<file path="config.mk">
export PLATFORM = ihp-sg13g2
export DESIGN_NAME = icache_data_ctrl
export DESIGN_NICKNAME = d
export VERILOG_FILES = /design/src/rtl/icache_data_ctrl.sv
export SDC_FILE = /design/constraint.sdc
export NUM_CORES = 1
export LEC_CHECK = 0
export BUFFER_PORTS_ARGS = -buffer_cell sg13g2_buf_2
export CAP_MARGIN = 30
export CORE_MARGIN = 35
export CORE_UTILIZATION = 26
export CTS_CLUSTER_SIZE = 6
export DETAILED_ROUTE_END_ITERATION = 10
export GPL_TIMING_DRIVEN = 0
export PLACE_DENSITY = 0.9
export SYNTH_ARGS = -nofsm -noshare
export SYNTH_HDL_FRONTEND = slang
export SYNTH_SLANG_ARGS = --single-unit
</file>
<file path="constraint.sdc">
create_clock -name clk -period 1.49 [get_ports clk]
set_input_delay 0.0745 -clock clk [delete_from_list [all_inputs] [get_ports clk]]
set_output_delay 0.0745 -clock clk [all_outputs]
set_load 0.01 [all_outputs]
</file>
<file path="src/rtl/icache_data_ctrl.sv">
`default_nettype none
// ============================================================================
// Module   : icache_data_ctrl
// Purpose  : Sequencer for the I-cache data SRAM (64 lines x 128 bits, 1RW,
//            per-beat write mask). Arbitrates fetch reads against two-beat
//            line refills. It drives the SRAM pins directly and returns read
//            data one cycle after a read is granted. A fetch redirect (kill)
//            drops an in-flight read.
// Revision : 1.0  initial release
// ============================================================================
module icache_data_ctrl #(
    parameter int ADDR_WIDTH = 6,
    parameter int DATA_WIDTH = 128,
    parameter int BEAT_WIDTH = 64,
    parameter int NUM_WMASKS = 2
) (
    input  logic                  clk,
    input  logic                  rst_aL,
    // fetch read port
    input  logic                  rd_valid,
    input  logic [ADDR_WIDTH-1:0] rd_index,
    output logic                  rd_ready,
    input  logic                  kill,
    output logic                  rsp_valid,
    output logic [DATA_WIDTH-1:0] rsp_data,
    // refill port
    input  logic                  fill_req_valid,
    input  logic [ADDR_WIDTH-1:0] fill_index,
    output logic                  fill_req_ready,
    input  logic                  fill_valid,
    input  logic [BEAT_WIDTH-1:0] fill_data,
    output logic                  fill_ready,
    output logic                  fill_done,
    // SRAM pins
    output logic                  sram_csb0,
    output logic                  sram_web0,
    output logic [NUM_WMASKS-1:0] sram_wmask0,
    output logic [ADDR_WIDTH-1:0] sram_addr0,
    output logic [DATA_WIDTH-1:0] sram_din0,
    input  logic [DATA_WIDTH-1:0] sram_dout0
);

    // The low beat lands in mask lane 0 and the high beat in lane 1.
    localparam logic [NUM_WMASKS-1:0] c_wmask_lo = NUM_WMASKS'(1);
    localparam logic [NUM_WMASKS-1:0] c_wmask_hi = NUM_WMASKS'(2);

    typedef enum logic [1:0] {
        ST_IDLE    = 2'd0,
        ST_FILL_LO = 2'd1,
        ST_FILL_HI = 2'd2
    } state_t;

    state_t                r_state;
    logic [ADDR_WIDTH-1:0] r_fill_idx;
    logic                  r_rsp_valid;
    logic                  r_fill_done;

    logic w_in_fill;
    logic w_beat;
    logic w_start;
    logic w_hazard;
    logic w_rd_grant;

    // Arbitration: beat write first, then fill start, then read. While a
    // refill is active, reads to that line are held off until it completes.
    assign w_in_fill  = (r_state == ST_FILL_LO) || (r_state == ST_FILL_HI);
    assign w_beat     = w_in_fill && fill_valid;
    assign w_start    = (r_state == ST_IDLE) && fill_req_valid;
    assign w_hazard   = w_in_fill && (rd_index == r_fill_idx);
    assign w_rd_grant = rd_valid && !w_start && !w_beat && !w_hazard;

    assign rd_ready       = w_rd_grant;
    assign fill_req_ready = (r_state == ST_IDLE);
    assign fill_ready     = w_in_fill;
    assign fill_done      = r_fill_done;

    // A kill in the response cycle suppresses the response immediately.
    assign rsp_valid = r_rsp_valid && !kill;
    assign rsp_data  = sram_dout0;

    // SRAM pins are combinational from the arbitration result. The beat is
    // replicated across both halves, and the mask selects the half to write.
    assign sram_csb0   = !(w_beat || w_rd_grant);
    assign sram_web0   = !w_beat;
    assign sram_wmask0 = !w_beat                  ? '0 :
                         (r_state == ST_FILL_LO)  ? c_wmask_lo : c_wmask_hi;
    assign sram_addr0  = w_beat ? r_fill_idx : rd_index;
    assign sram_din0   = {NUM_WMASKS{fill_data}};

    // Refill sequencing, fill index latch, response valid and done pulse.
    always_ff @(posedge clk or negedge rst_aL) begin
        if (!rst_aL) begin
            r_state     <= ST_IDLE;
            r_fill_idx  <= '0;
            r_rsp_valid <= 1'b0;
            r_fill_done <= 1'b0;
        end else begin
            r_fill_done <= 1'b0;
            r_rsp_valid <= w_rd_grant && !kill;
            case (r_state)
                ST_IDLE: begin
                    if (fill_req_valid) begin
                        r_state    <= ST_FILL_LO;
                        r_fill_idx <= fill_index;
                    end
                end
                ST_FILL_LO: begin
                    if (fill_valid) begin
                        r_state <= ST_FILL_HI;
                    end
                end
                ST_FILL_HI: begin
                    if (fill_valid) begin
                        r_state     <= ST_IDLE;
                        r_fill_done <= 1'b1;
                    end
                end
                default: begin
                    r_state <= ST_IDLE;
                end
            endcase
        end
    end

endmodule
`default_nettype wire

</file>
<file path="ihp-sg13g2_excerpts/config.mk">
# Excerpt of ihp-sg13g2/config.mk
# The design's config.mk overrides what is set with ?=.
export DONT_USE_CELLS += \
sg13g2_lgcp_1 \
sg13g2_sighold \
sg13g2_slgcp_1 \
sg13g2_dfrbp_2
export IO_PLACER_V ?= Metal2
export IO_PLACER_H ?= Metal3
export MIN_ROUTING_LAYER    ?= Metal2
export MAX_ROUTING_LAYER    ?= Metal5
</file>
<file path="ihp-sg13g2_excerpts/tech.lef">
# Excerpt of ihp-sg13g2/lef/sg13g2_tech.lef
LAYER Metal2
  TYPE ROUTING ;
  DIRECTION VERTICAL ;
  PITCH 0.48 ;
  WIDTH 0.20 ;
END Metal2
LAYER Metal3
  TYPE ROUTING ;
  DIRECTION HORIZONTAL ;
  PITCH 0.42 ;
  WIDTH 0.20 ;
END Metal3
LAYER Metal4
  TYPE ROUTING ;
  DIRECTION VERTICAL ;
  PITCH 0.48 ;
  WIDTH 0.20 ;
END Metal4
LAYER Metal5
  TYPE ROUTING ;
  DIRECTION HORIZONTAL ;
  PITCH 0.42 ;
  WIDTH 0.20 ;
END Metal5
# Excerpt of ihp-sg13g2/lef/sg13g2_stdcell.lef
SITE CoreSite
  CLASS CORE ;
  SIZE 0.48 BY 3.78 ;
END CoreSite
</file>
<file path="ihp-sg13g2_excerpts/setRC.tcl">
# Excerpt of ihp-sg13g2/setRC.tcl
# Resistance in kohm and capacitance in pF, per um of wire. Final timing uses extracted values instead.
set_layer_rc -layer Metal2 -resistance 2.53519E-03 -capacitance 1.69121E-04
set_layer_rc -layer Metal3 -resistance 1.54329E-03 -capacitance 1.82832E-04
set_layer_rc -layer Metal4 -resistance 6.31424E-04 -capacitance 1.66454E-04
set_layer_rc -layer Metal5 -resistance 6.84051E-04 -capacitance 8.57431E-05
set_wire_rc -signal -resistance 2.07259E-03 -capacitance 1.73072E-04
set_wire_rc -clock -resistance 2.48603E-03 -capacitance 1.44812E-04
</file>
<file path="ihp-sg13g2_excerpts/cells.lib">
/* An excerpt, not the whole library; the values are those that the flow read. Cells: for some kinds
   of gate, the type with the most instances after synthesis of run 1. Some cells of the worst setup
   path after synthesis of run 1 are included. Some of that path's arcs have their delay table, with
   only the index points near the path's slews and loads. Of an arc's conditions, only those that
   set its delay on the path are kept. Other cells, attributes and tables are omitted. */
/* ihp-sg13g2/lib/sg13g2_stdcell_typ_1p20V_25C.lib */
library (sg13g2_stdcell_typ_1p20V_25C) {
  delay_model : table_lookup;
  capacitive_load_unit (1,pf);
  leakage_power_unit : "1pW";
  time_unit : "1ns";
  voltage_unit : "1V";
  input_threshold_pct_fall : 50;
  input_threshold_pct_rise : 50;
  nom_temperature : 25;
  nom_voltage : 1.2;
  output_threshold_pct_fall : 50;
  output_threshold_pct_rise : 50;
  slew_lower_threshold_pct_fall : 20;
  slew_lower_threshold_pct_rise : 20;
  slew_upper_threshold_pct_fall : 80;
  slew_upper_threshold_pct_rise : 80;
  operating_conditions (sg13g2_stdcell_typ_1p20V_25C) {
    process : 1;
    temperature : 25;
    voltage : 1.2;
  }
  lu_table_template (TIMING_DELAY_7x7ds1) {
    variable_1 : input_net_transition;
    variable_2 : total_output_net_capacitance;
  }
  cell (sg13g2_buf_1) {
    area : 7.2576;
    cell_leakage_power : 110.317;
    pin (X) {
      direction : "output";
      function : "A";
      max_capacitance : 0.3;
    }
    pin (A) {
      direction : "input";
      capacitance : 0.00226339;
    }
  }
  cell (sg13g2_dfrbpq_1) {
    area : 48.9888;
    cell_leakage_power : 510.516;
    pin (Q) {
      direction : "output";
      function : "IQ";
      max_capacitance : 0.3;
      timing () {
        related_pin : "CLK";
        timing_sense : non_unate;
        timing_type : rising_edge;
        cell_rise (TIMING_DELAY_7x7ds1) {
          index_1 ("0.0186, 0.0966");
          index_2 ("0.001, 0.0234");
          values ( \
            "0.156312, 0.221556", \
            "0.193883, 0.259702" \
          );
        }
      }
    }
    pin (CLK) {
      direction : "input";
      capacitance : 0.00276968;
    }
    pin (D) {
      direction : "input";
      capacitance : 0.00141962;
    }
    pin (RESET_B) {
      direction : "input";
      capacitance : 0.00508666;
    }
    ff (IQ,IQN) {
      clear : "RESET_B'";
      clocked_on : "CLK";
      next_state : "D";
    }
  }
  cell (sg13g2_mux2_1) {
    area : 18.144;
    cell_leakage_power : 246.339;
    pin (X) {
      direction : "output";
      function : "(!S*A0)+(S*A1)";
      max_capacitance : 0.3;
      timing () {
        related_pin : "S";
        timing_sense : negative_unate;
        timing_type : combinational;
        when : "(A0 * !A1)";
        cell_rise (TIMING_DELAY_7x7ds1) {
          index_1 ("0.0966, 0.174, 0.3294");
          index_2 ("0.001, 0.0234");
          values ( \
            "0.148863, 0.218209", \
            "0.169573, 0.238893", \
            "0.198968, 0.268352" \
          );
        }
      }
    }
    pin (A0) {
      direction : "input";
      capacitance : 0.00278055;
    }
    pin (A1) {
      direction : "input";
      capacitance : 0.00288461;
    }
    pin (S) {
      direction : "input";
      capacitance : 0.00505031;
    }
  }
  cell (sg13g2_nand2_2) {
    area : 10.8864;
    pin (Y) {
      direction : "output";
      function : "!(A*B)";
      max_capacitance : 0.6;
      timing () {
        related_pin : "B";
        timing_sense : negative_unate;
        timing_type : combinational;
        cell_fall (TIMING_DELAY_7x7ds1) {
          index_1 ("0.174, 0.3294");
          index_2 ("0.001, 0.0468");
          values ( \
            "0.0707263, 0.201703", \
            "0.0874377, 0.253501" \
          );
        }
      }
    }
    pin (A) {
      direction : "input";
      capacitance : 0.00559162;
    }
    pin (B) {
      direction : "input";
      capacitance : 0.00571313;
    }
  }
  cell (sg13g2_xnor2_1) {
    area : 14.5152;
    cell_leakage_power : 194.767;
    pin (Y) {
      direction : "output";
      function : "!(A^B)";
      max_capacitance : 0.3;
    }
    pin (A) {
      direction : "input";
      capacitance : 0.00562179;
    }
    pin (B) {
      direction : "input";
      capacitance : 0.00508831;
    }
  }
  cell (sg13g2_xor2_1) {
    area : 14.5152;
    pin (X) {
      direction : "output";
      function : "(A^B)";
      max_capacitance : 0.3;
      timing () {
        related_pin : "A";
        timing_sense : positive_unate;
        timing_type : combinational;
        when : "!B";
        cell_rise (TIMING_DELAY_7x7ds1) {
          index_1 ("0.0186, 0.0966");
          index_2 ("0.001, 0.0234, 0.039");
          values ( \
            "0.0718354, 0.20564, 0.296091", \
            "0.108702, 0.241829, 0.332504" \
          );
        }
      }
    }
    pin (A) {
      direction : "input";
      capacitance : 0.00574527;
    }
    pin (B) {
      direction : "input";
      capacitance : 0.00513561;
    }
  }
}
</file>
The excerpt's cells in the synthesized netlist of run 1
instances and area
  library cell      number  area of all instances (um^2)
  buf_1             256     1857.9
  mux2_1            13      235.9
  dfrbpq_1          10      489.9
  xnor2_1           6       87.1
  nand2_2           2       21.8
  xor2_1            1       14.5
  other types (10)  19      163.3
  all cells         307     2870.4

Worst setup path after synthesis of run 1, arc by arc
Ideal clock, no wire load.

start of the path
  kind = reg-to-output
  clock arrival at the launching flip-flop = 0.0000 ns

arc by arc
  library cell  timing arc  transitions  slew at the input (ns)  output load (pF)  cell delay (ns)  arrival at the output (ns)
  dfrbpq_1      CLK->Q      rise->rise   0.0000                  0.0195            0.2012           0.2012
  xor2_1        A->X        rise->rise   0.0883                  0.0223            0.2316           0.4328
  nand2_2       B->Y        rise->fall   0.2110                  0.0428            0.2020           0.6348
  mux2_1        S->X        fall->rise   0.1547                  0.0100            0.1923           0.8271

at the end point
  data arrival time = 0.8271 ns
  required time = 1.4155 ns
  path slack = 0.5884 ns

==> results of run 1 <==
## kinds of logic after synthesis
group	after synthesis
DFF	10
AOI/OAI and AO/OA	4
xor gates and xnor gates	7
buffers and inverters	258
muxes	13
and+or+nand+nor	15
## worst reg2reg max path: cells and delay by family (launching register included)
kind	cells	stage delay [ns]
xor gates and xnor gates	1	0.22
buffers and inverters	1	0.08
DFF	1	0.24
and+or+nand+nor	2	0.25
## cells in the final DEF (no fill, tap or decap), types with 3 or more instances in the layout
master,count
buf_1,257
nor2b_1,3
xnor2_1,6
mux2_1,13
buf_4,3
and2_1,3
buf_2,288
dfrbpq_1,10
## per-stage QoR
stage | util, % | power [mW] | hold WS (ns) | cell area, sq um | std cells
2_1_floorplan | - | 1.136 | 0.1332 | 2870 | 307
3_3_place_gp | 51.34 | 1.658 | 0.2114 | 5483 | 595
3_5_place_dp | 51.41 | 1.681 | 0.2115 | 5490 | 596
4_1_cts | 51.82 | 1.807 | 0.04201 | 5534 | 599
5_1_grt | 51.82 | 1.892 | 0.04502 | 5534 | 599
6_report | 51.82 | 1.809 | 0.04054 | 5534 | 599
## Yosys cell counts
library cell  instances  area, sq um
mux2_1               13        235.9
nor3_1                1        9.072
buf_1               256         1858
a21oi_1               2        18.14
nand3_1               1        9.072
xnor2_1               6        87.09
o21ai_1               2        18.14
nand2_2               2        21.77
xor2_1                1        14.52
nand2b_1              2        18.14
and2_1                3        27.22
dfrbpq_1             10        489.9
inv_1                 2        10.89
nand4_1               1        10.89
nor2_1                2        14.52
nor2b_1               3        27.22
## flip-flops by register name, indices dropped and copies added (netlist names)
signal,cells
r_fill_idx,6
r_state,2
fill_done,1
r_rsp_valid,1
## area by class of cell
class	count	area [sq um]	area share (%)
repair buffers	289	2620	47.34
plain buffers	256	1858	33.57
multi-input cells	39	511.7	9.246
flip-flops and latches	10	489.9	8.852
clock buffers	3	43.55	0.7869
inverters	2	10.89	0.1967
## power groups by stage
stage               logic [mW]  clock network, mW  registers (mW)
finish                    1.09              0.123           0.593
CTS                       1.09              0.124           0.593
floorplan                0.556                  0           0.580
global placement          1.07                  0           0.590
detailed placement        1.08                  0           0.597
global route              1.16              0.133           0.602
## per-layer routing
metal	share of wire, %	global-route usage [%]	wire [um]
Metal2	54	28.09	15350
Metal3	44	18.54	12530
Metal4	2.4	0.4530	695
Metal5	0.17	0.07960	49
## worst paths after layout
| path | start | end | depth (start not counted) |
|---|---|---|---|
| max in group asynchronous | rst_aL | r_fill_idx[5] | 2 |
| min | kill | r_rsp_valid | 2 |
| min reg2reg | r_state[1] | r_state[0] | 1 |
| min in group asynchronous | rst_aL | r_state[0] | 1 |
| max | r_state[0] | sram_addr0[2] | 4 |
| max reg2reg | r_state[0] | r_rsp_valid | 4 |
==> Implementation_results.wiki, run 1 <==
{| class="wikitable"
! Metric !! Value
|-
| Required @ worst endpoint || 1.42 ns
|-
| Number of synthesized register bits || 10
|-
| Fraction of final layout cells with drive strength greater than 1 || 48.91%
|-
| Iteration count of the initial detailed-routing pass || 4
|-
| Die Height || 175.1 um
|-
| Post-Place Setup Slack || 0.5266 ns
|-
| Actual transition at the worst max-transition pin || 0.2137 ns
|-
| Overall fraction of global-route tracks in use || 11.54%
|-
| Leakage || 360.8 nW
|-
| Clock tree skew after final layout || 0.001300 ns
|-
| Number of nets at the end of the flow || 811
|-
| Sw frac || 36.01%
|-
| Syn_nets || 517
|-
| CTS tree || built
|-
| Share of the clock period used by the worst path || 78.29%
|-
| Warnings from Yosys || 1
|-
| RSZ-0062 raised after global routing || false
|-
| Clock insertion delay at the later pin of the skew report || 0.16 ns
|-
| Kind of start point of the critical path || flip-flop
|-
| Post-CTS Resized || 0
|-
| Worst path max stage delay || 0.24 ns
|-
| Tap Count || 0
|-
| Family of cells with the greatest summed delay on the critical path || flip-flops
|-
| Cell with the biggest individual delay on the critical path || dfrbpq_1
|-
| I/O pin cnt || 481
|-
| Mapped Area || 0.002870 sq mm
|-
| Count of buffer and inverter cells on the critical path || 1
|-
| Max frequency || 857.3 MHz
|-
| Count of fill cells added during filler insertion || 671
|-
| Combinational group share of total power || 60.4%
|-
| CP max FO || 8
|-
| Setup slack, reg-to-reg || 0.58 ns
|-
| Flop pwr share || 32.8%
|-
| Chip Width || 175.1 um
|-
| Clk sinks || 10
|-
| First-pass GRT wire length || 34,280 um
|-
| Remaining antenna violation count after routing || 0
|-
| Clk slew on worst S/H paths || 0.04 ns
|-
| Maximum clock path buffer count || 2
|-
| Initial antenna violation count || 0
|-
| Relative slew margins || 91.48%
|-
| Placer's final routability congestion estimate || 0.7433
|-
| Complex-gate fraction of the synthesized area || 1.264%
|-
| Violation count after the first detailed-routing iteration || 163
|-
| Internal Power || 1.157 mW
|-
| Peak ir drop on the vdd network || 4.567 mV
|-
| Final-report hold violation count || 0
|-
| Max-cap viol count || 0
|-
| Synthesized-area fraction occupied by xor and xnor cells || 3.540%
|-
| Class of the most critical hold timing path || input pin to flip-flop
|-
| Pin count of the biggest net entering global routing || 9
|-
| Final setup viols || 0
|-
| Number of setup buffers added after CTS || 0
|-
| Average detailed-routed wire length per instance || 47.80 um
|-
| Level count of the clock H-tree || 1
|-
| Vias per cell || 4.409
|-
| CTS buffer count || 3
|-
| Routed Wire Length || 28,630 um
|-
| Worst path arrival time || 1.09 ns
|-
| Effective utilization at floorplan || 26.88%
|-
| Switching power of the nets || 651.4 uW
|-
| Simple-Gate Fraction of Synth Area || 4.804%
|-
| Worst setup EP type || output port
|-
| I/O Buffers || 288
|-
| Via count of the first global-routing pass || 2,615
|-
| Final global-route overflow total || 0
|-
| Worst setup margin || 0.3235 ns
|-
| Clock group share of total power || 6.8%
|-
| Gate count of the mapped netlist || 307
|-
| Growth of design area from synthesis to finish || 92.79%
|-
| DRC violation count after routing || 0
|-
| Setup tns final || 0 ns
|-
| Via count || 2,641
|-
| CP cell instances || xor2_1, nand2_2, mux2_1, buf_2
|-
| Count of unique library cells instantiated by Yosys || 16
|-
| Crit Path Category || flip-flop to output port
|-
| Multiplexer area fraction after synthesis || 8.217%
|-
| Register area share after synthesis || 17.07%
|-
| Total inserted antenna cells || 0
|-
| Minimum period implied by the final worst setup slack || 1.166 ns
|-
| Status || completed
|-
| Max Slew Vio Count || 0
|-
| Number of placement rows || 27
|-
| Core area || 0.01068 sq mm
|-
| Average instance area after synthesis || 9.350 sq um
|-
| Die Footprint || 0.03065 sq mm
|-
| Master cell of the clock root buffer || buf_4
|-
| Main combinational cell family by area after synthesis || buffers and inverters
|-
| Cell Pwr Density || 326.9 mW/mm^2
|-
| Estimated wirelength of the detail-placed design || 27,770 um
|-
| Max-fanout violation count || 0
|-
| CTS hold repair buffers || 0
|}
Power figures use the tool's default switching activity.
==> run 2, diff against run 1 <==
CORE_UTILIZATION = 21   (was 26)
PLACE_DENSITY = 0.77   (was 0.9)
clock period = 1 ns   (was 1.49 ns; I/O delays follow)
==> run 2 against run 1 <==
The flow now finishes with violations (setup timing). Sequential cell count stayed put. Final cell count up 2.5%. Non-clock buffer count rose by 15. Worst setup slack worse by 0.37 ns. Die area grew 14%. Critical endpoint is now sram_addr0[1].
==> Implementation_results.wiki, run 2 (same netlist as run 1, synthesis figures left out) <==
{| class="wikitable"
! Metric !! Value
|-
| Status || finished, violations left
|-
| Violated checks || setup timing
|-
| Total inserted antenna cells || 0
|-
| Clk sinks || 10
|-
| Internal Power || 1.910 mW
|-
| CTS buffer count || 3
|-
| Pin count of the biggest net entering global routing || 9
|-
| Setup slack, reg-to-reg || 0.04 ns
|-
| Number of flip-flops under the largest register name || 6
|-
| Clk slew on worst S/H paths || 0.04 ns
|-
| Fraction of final layout cells with drive strength greater than 1 || 49.84%
|-
| Crit Path Category || flip-flop to output port
|-
| Max Slew Vio Count || 0
|-
| Worst setup EP type || output port
|-
| Level count of the clock H-tree || 1
|-
| Cell Pwr Density || 513.3 mW/mm^2
|-
| Routed Wire Length || 27,990 um
|-
| Kind of start point of the critical path || flip-flop
|-
| Count of fill cells added during filler insertion || 881
|-
| Clock tree skew after final layout || 0.0005415 ns
|-
| Iteration count of the initial detailed-routing pass || 4
|-
| I/O Buffers || 288
|-
| Combinational group share of total power || 63.0%
|-
| Violation count after the first detailed-routing iteration || 132
|-
| Worst path max stage delay || 0.20 ns
|-
| First-pass GRT wire length || 33,250 um
|-
| Placed cell count || 596
|-
| Growth of design area from synthesis to finish || 98.23%
|-
| Worst setup margin || -0.04428 ns
|-
| Switching power of the nets || 1.011 mW
|-
| Most frequent standard cell in the layout excluding fill and tap cells || buf_2
|-
| Sw frac || 34.61%
|-
| Remaining antenna violation count after routing || 0
|-
| CP cell instances || xor2_1, buf_2, nand2_2, buf_8, mux2_1, buf_2
|-
| Top library cells by usage in the layout, fill and taps aside || buf_2 (291), buf_1 (268), mux2_1 (13)
|-
| Average detailed-routed wire length per instance || 45.58 um
|-
| Minimum period implied by the final worst setup slack || 1.044 ns
|-
| Number of placement rows || 30
|-
| Cell with the biggest individual delay on the critical path || dfrbpq_2
|-
| Max-fanout violation count || 0
|-
| CTS tree || built
|-
| Register with the highest flop count || r_fill_idx
|-
| Final setup viols || 7
|-
| Worst path arrival time || 0.99 ns
|-
| Effective utilization at floorplan || 21.70%
|-
| Non-filler instance count after layout || 614
|-
| Final global-route overflow total || 0
|-
| Tap Count || 0
|-
| Class of the most critical hold timing path || input pin to flip-flop
|-
| Relative slew margins || 91.21%
|-
| Share of the clock period used by the worst path || 104.4%
|-
| Die Height || 186.9 um
|-
| Clock group share of total power || 6.8%
|-
| Clock insertion delay at the later pin of the skew report || 0.17 ns
|-
| Chip Width || 186.9 um
|-
| Maximum clock path buffer count || 2
|-
| Area of all sequential standard cells || 499.0 sq um
|-
| Die Footprint || 0.03494 sq mm
|-
| Actual transition at the worst max-transition pin || 0.2204 ns
|-
| DRC violation count after routing || 0
|-
| Vias per cell || 4.060
|-
| Master cell of the clock root buffer || buf_4
|-
| Multi-input gate area in the final layout || 528.0 sq um
|-
| Final-report hold violation count || 0
|-
| RSZ-0062 raised after global routing || true
|-
| Core area || 0.01323 sq mm
|-
| Required @ worst endpoint || 0.95 ns
|-
| Placer's final routability congestion estimate || 0.7328
|-
| CP max FO || 8
|-
| Leakage || 509.5 nW
|-
| Number of nets at the end of the flow || 826
|-
| CTS hold repair buffers || 0
|-
| Critical path's most frequent cell || buf_2
|-
| Estimated wirelength of the detail-placed design || 27,070 um
|-
| Overall fraction of global-route tracks in use || 10.02%
|-
| Flop pwr share || 30.1%
|-
| Via count of the first global-routing pass || 2,662
|-
| Initial antenna violation count || 0
|-
| Layout Utilization || 43.02%
|-
| I/O pin cnt || 481
|-
| Hold Slack || 0.008895 ns
|-
| Via count || 2,493
|-
| Top Registers || r_fill_idx x6, r_state x2
|-
| Peak ir drop on the vdd network || 8.698 mV
|-
| Max-cap viol count || 0
|-
| Max frequency || 957.6 MHz
|}
run 2: cell types whose count changed in the layout (fill, tap and decap cells not counted), sizes merged:
cell and change:
buf +15
run 2: worst max-delay path: cells and delay by family (launching register included):
family	cells	cell delay (ns)
buf+inv	3	0.30
flops	1	0.20
xor+xnor	1	0.14
mux	1	0.13
simple gates	1	0.05
run 2: metal layers:
| layer | vias up | wire length (um) | track usage [%] |
|---|---|---|---|
| Metal1 | 1310 | - | - |
| Metal2 | 1149 | 14970 | 23.82 |
| Metal3 | 30 | 12440 | 16.65 |
| Metal4 | 4 | 441 | 0.3571 |
| Metal5 | - | 137 | 0 |
run 2: final cells by class:
class,count,area share [%]
Sequential cell,10,8.769
Multi-Input combinational cell,39,9.279
Timing Repair Buffer,304,48.34
Clock buffer,3,0.7653
Inverter,2,0.1913
Buffer,256,32.65
run 2: path summary, 6_finish.rpt:
check / startpoint / end / depth (start not counted)
max in group asynchronous: rst_aL / r_fill_idx[4] / 2
setup reg to reg: r_fill_idx[4] / r_rsp_valid / 7
hold reg to reg: r_fill_idx[5] / r_fill_idx[5] / 1
hold / removal: kill / r_rsp_valid / 2
min in group asynchronous: rst_aL / r_state[0] / 1
setup / recovery: r_state[0] / sram_addr0[1] / 6
run 2: what timing repair did:
item                                    CTS  global route
resized for setup                         3            10
pin swaps                                 5             4
gates cloned                              0             0
endpoints found under the setup margin    9            10
setup buffers                            13             5
run 2: power groups by stage:
stage | clock, mW | sequential [mW] | combinational, mW
after floorplan | 0 | 0.865 | 0.828
after global placement | 0 | 0.883 | 1.59
after detailed placement | 0 | 0.887 | 1.60
after CTS | 0.197 | 0.873 | 1.79
after global routing | 0.218 | 0.899 | 2.00
final | 0.200 | 0.881 | 1.84
run 2: through the flow:
stage | setup WS, ns | TNS (ns) | instance area [sq um] | total power [mW]
2_1_floorplan | 0.1229 | 0 | 2870 | 1.693
3_3_place_gp | 0.02960 | 0 | 5483 | 2.471
3_5_place_dp | 0.01523 | 0 | 5490 | 2.487
4_1_cts | -0.07565 | -0.1485 | 5648 | 2.856
5_1_grt | -0.1227 | -0.9253 | 5690 | 3.116
6_report | -0.04428 | -0.2486 | 5690 | 2.921
==> run 3, diff against run 2 <==
ABC_AREA = 1   (was default)
PLACE_DENSITY = 0.78   (was 0.77)
SLEW_MARGIN = 30   (was default)
==> run 3 against run 2 <==
The flow still finishes with violations (setup timing). Via count grew 0.64%. Critical path depth down 1. Count of clock-buffer cells in the layout stayed put. Non-clock buffer count shrank 8. Wire length fell by 0.23%. Sequential cell count is the same. Die area about the same. Critical path type unchanged. Highest routed layer unchanged.
==> Implementation_results.wiki, run 3 <==
{| class="wikitable"
! Metric !! Value
|-
| Initial antenna violation count || 0
|-
| CTS tree || built
|-
| I/O Buffers || 288
|-
| Worst setup margin || -0.006348 ns
|-
| Final setup viols || 5
|-
| Clk sinks || 10
|-
| Internal Power || 1.797 mW
|-
| Max-fanout violation count || 0
|-
| Count of fill cells added during filler insertion || 896
|-
| Leading register cell type out of synthesis || dfrbpq_1
|-
| Most instantiated library cell after synthesis || buf_1
|-
| Placed Area || 0.005501 sq mm
|-
| Max frequency || 993.7 MHz
|-
| Register with the highest flop count || r_fill_idx
|-
| Most frequent standard cell in the layout excluding fill and tap cells || buf_2
|-
| Post-synth top area cell || buf_1
|-
| I/O pin cnt || 481
|-
| Number of flip-flops under the largest register name || 6
|-
| Violated checks || setup timing
|-
| Class of the most critical hold timing path || input pin to flip-flop
|-
| Synth area leaders || buf_1 (65%), dfrbpq_1 (17%), mux2_1 (6.3%), nand2_1 (2.3%), xnor2_1 (2.0%)
|-
| Overall fraction of global-route tracks in use || 9.990%
|-
| Growth of design area from synthesis to finish || 97.91%
|-
| Share of the clock period used by the worst path || 100.6%
|-
| Die Footprint || 0.03491 sq mm
|-
| Leading post-synthesis cells by instance count || buf_1 (256), dfrbpq_1 (10), mux2_1 (10), nand2_1 (9)
|-
| Violation count after the first detailed-routing iteration || 108
|-
| Placer's final routability congestion estimate || 0.7434
|-
| Clock insertion delay at the later pin of the skew report || 0.17 ns
|-
| RSZ-0062 raised after global routing || true
|-
| Mapped Area || 0.002867 sq mm
|-
| Family of cells with the greatest summed delay on the critical path || flip-flops
|-
| Actual transition at the worst max-transition pin || 0.2204 ns
|-
| Clock tree skew after final layout || 0.002962 ns
|-
| Register area share after synthesis || 17.09%
|-
| Number of nets at the end of the flow || 825
|-
| Sw frac || 35.71%
|-
| Vias per cell || 4.093
|-
| Average instance area after synthesis || 9.130 sq um
|-
| Minimum period implied by the final worst setup slack || 1.006 ns
|-
| Total inserted antenna cells || 0
|-
| Switching power of the nets || 998.8 uW
|-
| Estimated wirelength of the detail-placed design || 27,040 um
|-
| Worst path arrival time || 0.96 ns
|-
| Tap Count || 0
|-
| CP cell instances || xor2_1, nand2_2, buf_8, mux2_1, buf_2
|-
| Master cell of the clock root buffer || buf_4
|-
| First-pass GRT wire length || 33,270 um
|-
| Combinational group share of total power || 61.5%
|-
| Fraction of final layout cells with drive strength greater than 1 || 50.57%
|-
| Level count of the clock H-tree || 1
|-
| Clk slew on worst S/H paths || 0.04 ns
|-
| Proportion of netlist area held by the largest area contributor || 64.81%
|-
| Average detailed-routed wire length per instance || 45.55 um
|-
| Peak ir drop on the vdd network || 10.32 mV
|-
| Worst path max stage delay || 0.21 ns
|-
| Status || finished, violations left
|-
| Die Height || 186.8 um
|-
| Core area || 0.01323 sq mm
|-
| Cell with the biggest individual delay on the critical path || dfrbpq_2
|-
| Relative slew margins || 91.21%
|-
| Routed Wire Length || 27,920 um
|-
| Max Slew Vio Count || 0
|-
| Via count || 2,509
|-
| Top Registers || r_fill_idx x6, r_state x2
|-
| CP max FO || 8
|-
| Leakage || 508.4 nW
|-
| Max-cap viol count || 0
|-
| Count of buffer and inverter cells on the critical path || 2
|-
| Top library cells by usage in the layout, fill and taps aside || buf_2 (287), buf_1 (261), mux2_1 (10)
|-
| DRC violation count after routing || 0
|-
| Final-report hold violation count || 0
|-
| Pin count of the biggest net entering global routing || 9
|-
| Via count of the first global-routing pass || 2,660
|-
| Layout Utilization || 42.89%
|-
| Post-route cell area || 0.005674 sq mm
|-
| Clock group share of total power || 6.8%
|-
| Warnings from Yosys || 1
|-
| Maximum clock path buffer count || 2
|-
| Effective utilization at floorplan || 21.67%
|-
| Flop pwr share || 31.6%
|-
| Kind of start point of the critical path || flip-flop
|-
| Chip Width || 186.8 um
|-
| Syn_nets || 524
|-
| Count of unique library cells instantiated by Yosys || 16
|-
| Number of placement rows || 30
|-
| Cell Pwr Density || 492.9 mW/mm^2
|-
| Metal4 wire length || 639 um
|-
| DR WL Metal3 || 12,450 um
|-
| Required @ worst endpoint || 0.95 ns
|-
| Iteration count of the initial detailed-routing pass || 4
|-
| Final global-route overflow total || 0
|-
| Routed length on Metal2 || 14,700 um
|-
| Crit Path Category || flip-flop to output port
|-
| Remaining antenna violation count after routing || 0
|-
| Number of synthesized register bits || 10
|-
| CTS buffer count || 3
|-
| Gate count of the mapped netlist || 314
|-
| Worst setup EP type || output port
|}
## run 3: repair_timing
action                     CTS  global route
hold endpoints to repair     0             1
cloned                       0             0
setup buffers                2             2
hold buffers                 0             1
setup endpoints to repair    8             8
pin swaps                    2             5
resized for setup           12             9
## run 3: power by group through the flow
| stage | Sequential [mW] | Combinational [mW] | Clock (mW) |
|---|---|---|---|
| final | 0.884 | 1.72 | 0.192 |
| after global routing | 0.900 | 1.85 | 0.211 |
| after CTS | 0.883 | 1.67 | 0.194 |
| after detailed placement | 0.867 | 1.58 | 0 |
| after global placement | 0.863 | 1.55 | 0 |
| after floorplan | 0.846 | 0.784 | 0 |
## run 3: logic make-up after synthesis
group                     Yosys count  share of synthesized area (%)
AOI/OAI and AO/OA                   5                          1.582
xor gates and xnor gates            6                          3.038
buffers and inverters             261                          65.76
DFF                                10                          17.09
muxes                              10                          6.329
and+or+nand+nor                    22                          6.203
## run 3: worst paths after layout
kind | startpoint | to | slack, ns | depth (start not counted)
hold / removal | fill_req_valid | r_state[0] | 0.05 | 3
setup reg to reg | r_state[0] | r_rsp_valid | 0.21 | 6
min in group asynchronous | rst_aL | r_state[0] | 0.07 | 1
hold reg to reg | r_state[0] | fill_done | 0.32 | 1
max in group asynchronous | rst_aL | r_fill_idx[2] | 0.64 | 2
setup / recovery | r_state[0] | sram_addr0[0] | -0.006 | 5
## run 3: area by class of cell
class | count | area [sq um] | share of cell area [%]
buffer | 256 | 1858 | 32.75
timing repair buffer | 296 | 2718 | 47.91
sequential | 10 | 500.8 | 8.826
inverter | 5 | 29.03 | 0.5117
clock buffer | 3 | 43.55 | 0.7675
multi-input combinational | 43 | 524.4 | 9.242
## run 3: stage by stage
stage	setup TNS, ns	setup WS, ns	power, mW	hold WS (ns)	cells
after detailed placement	0	0.01776	2.447	0.1781	605
after global routing	-0.2850	-0.04453	2.965	0.05413	613
after floorplan	0	0.1523	1.630	0.1059	314
after global placement	0	0.08306	2.411	0.1783	602
final	-0.02145	-0.006348	2.797	0.04788	613
after CTS	-0.002383	-0.002383	2.746	0.0002375	610
## run 3: tightest hold or removal path: stages
cell and delay (ns):
buf_2 0.06, nand2_2 0.04, o21ai_1 0.04
## run 3: metal layers
metal	share of wire [%]	vias up	GRT usage [%]
Metal5	0.49	-	0.1937
Metal1	-	1307	-
Metal3	45	64	16.35
Metal4	2.3	6	0.4463
Metal2	53	1132	23.74
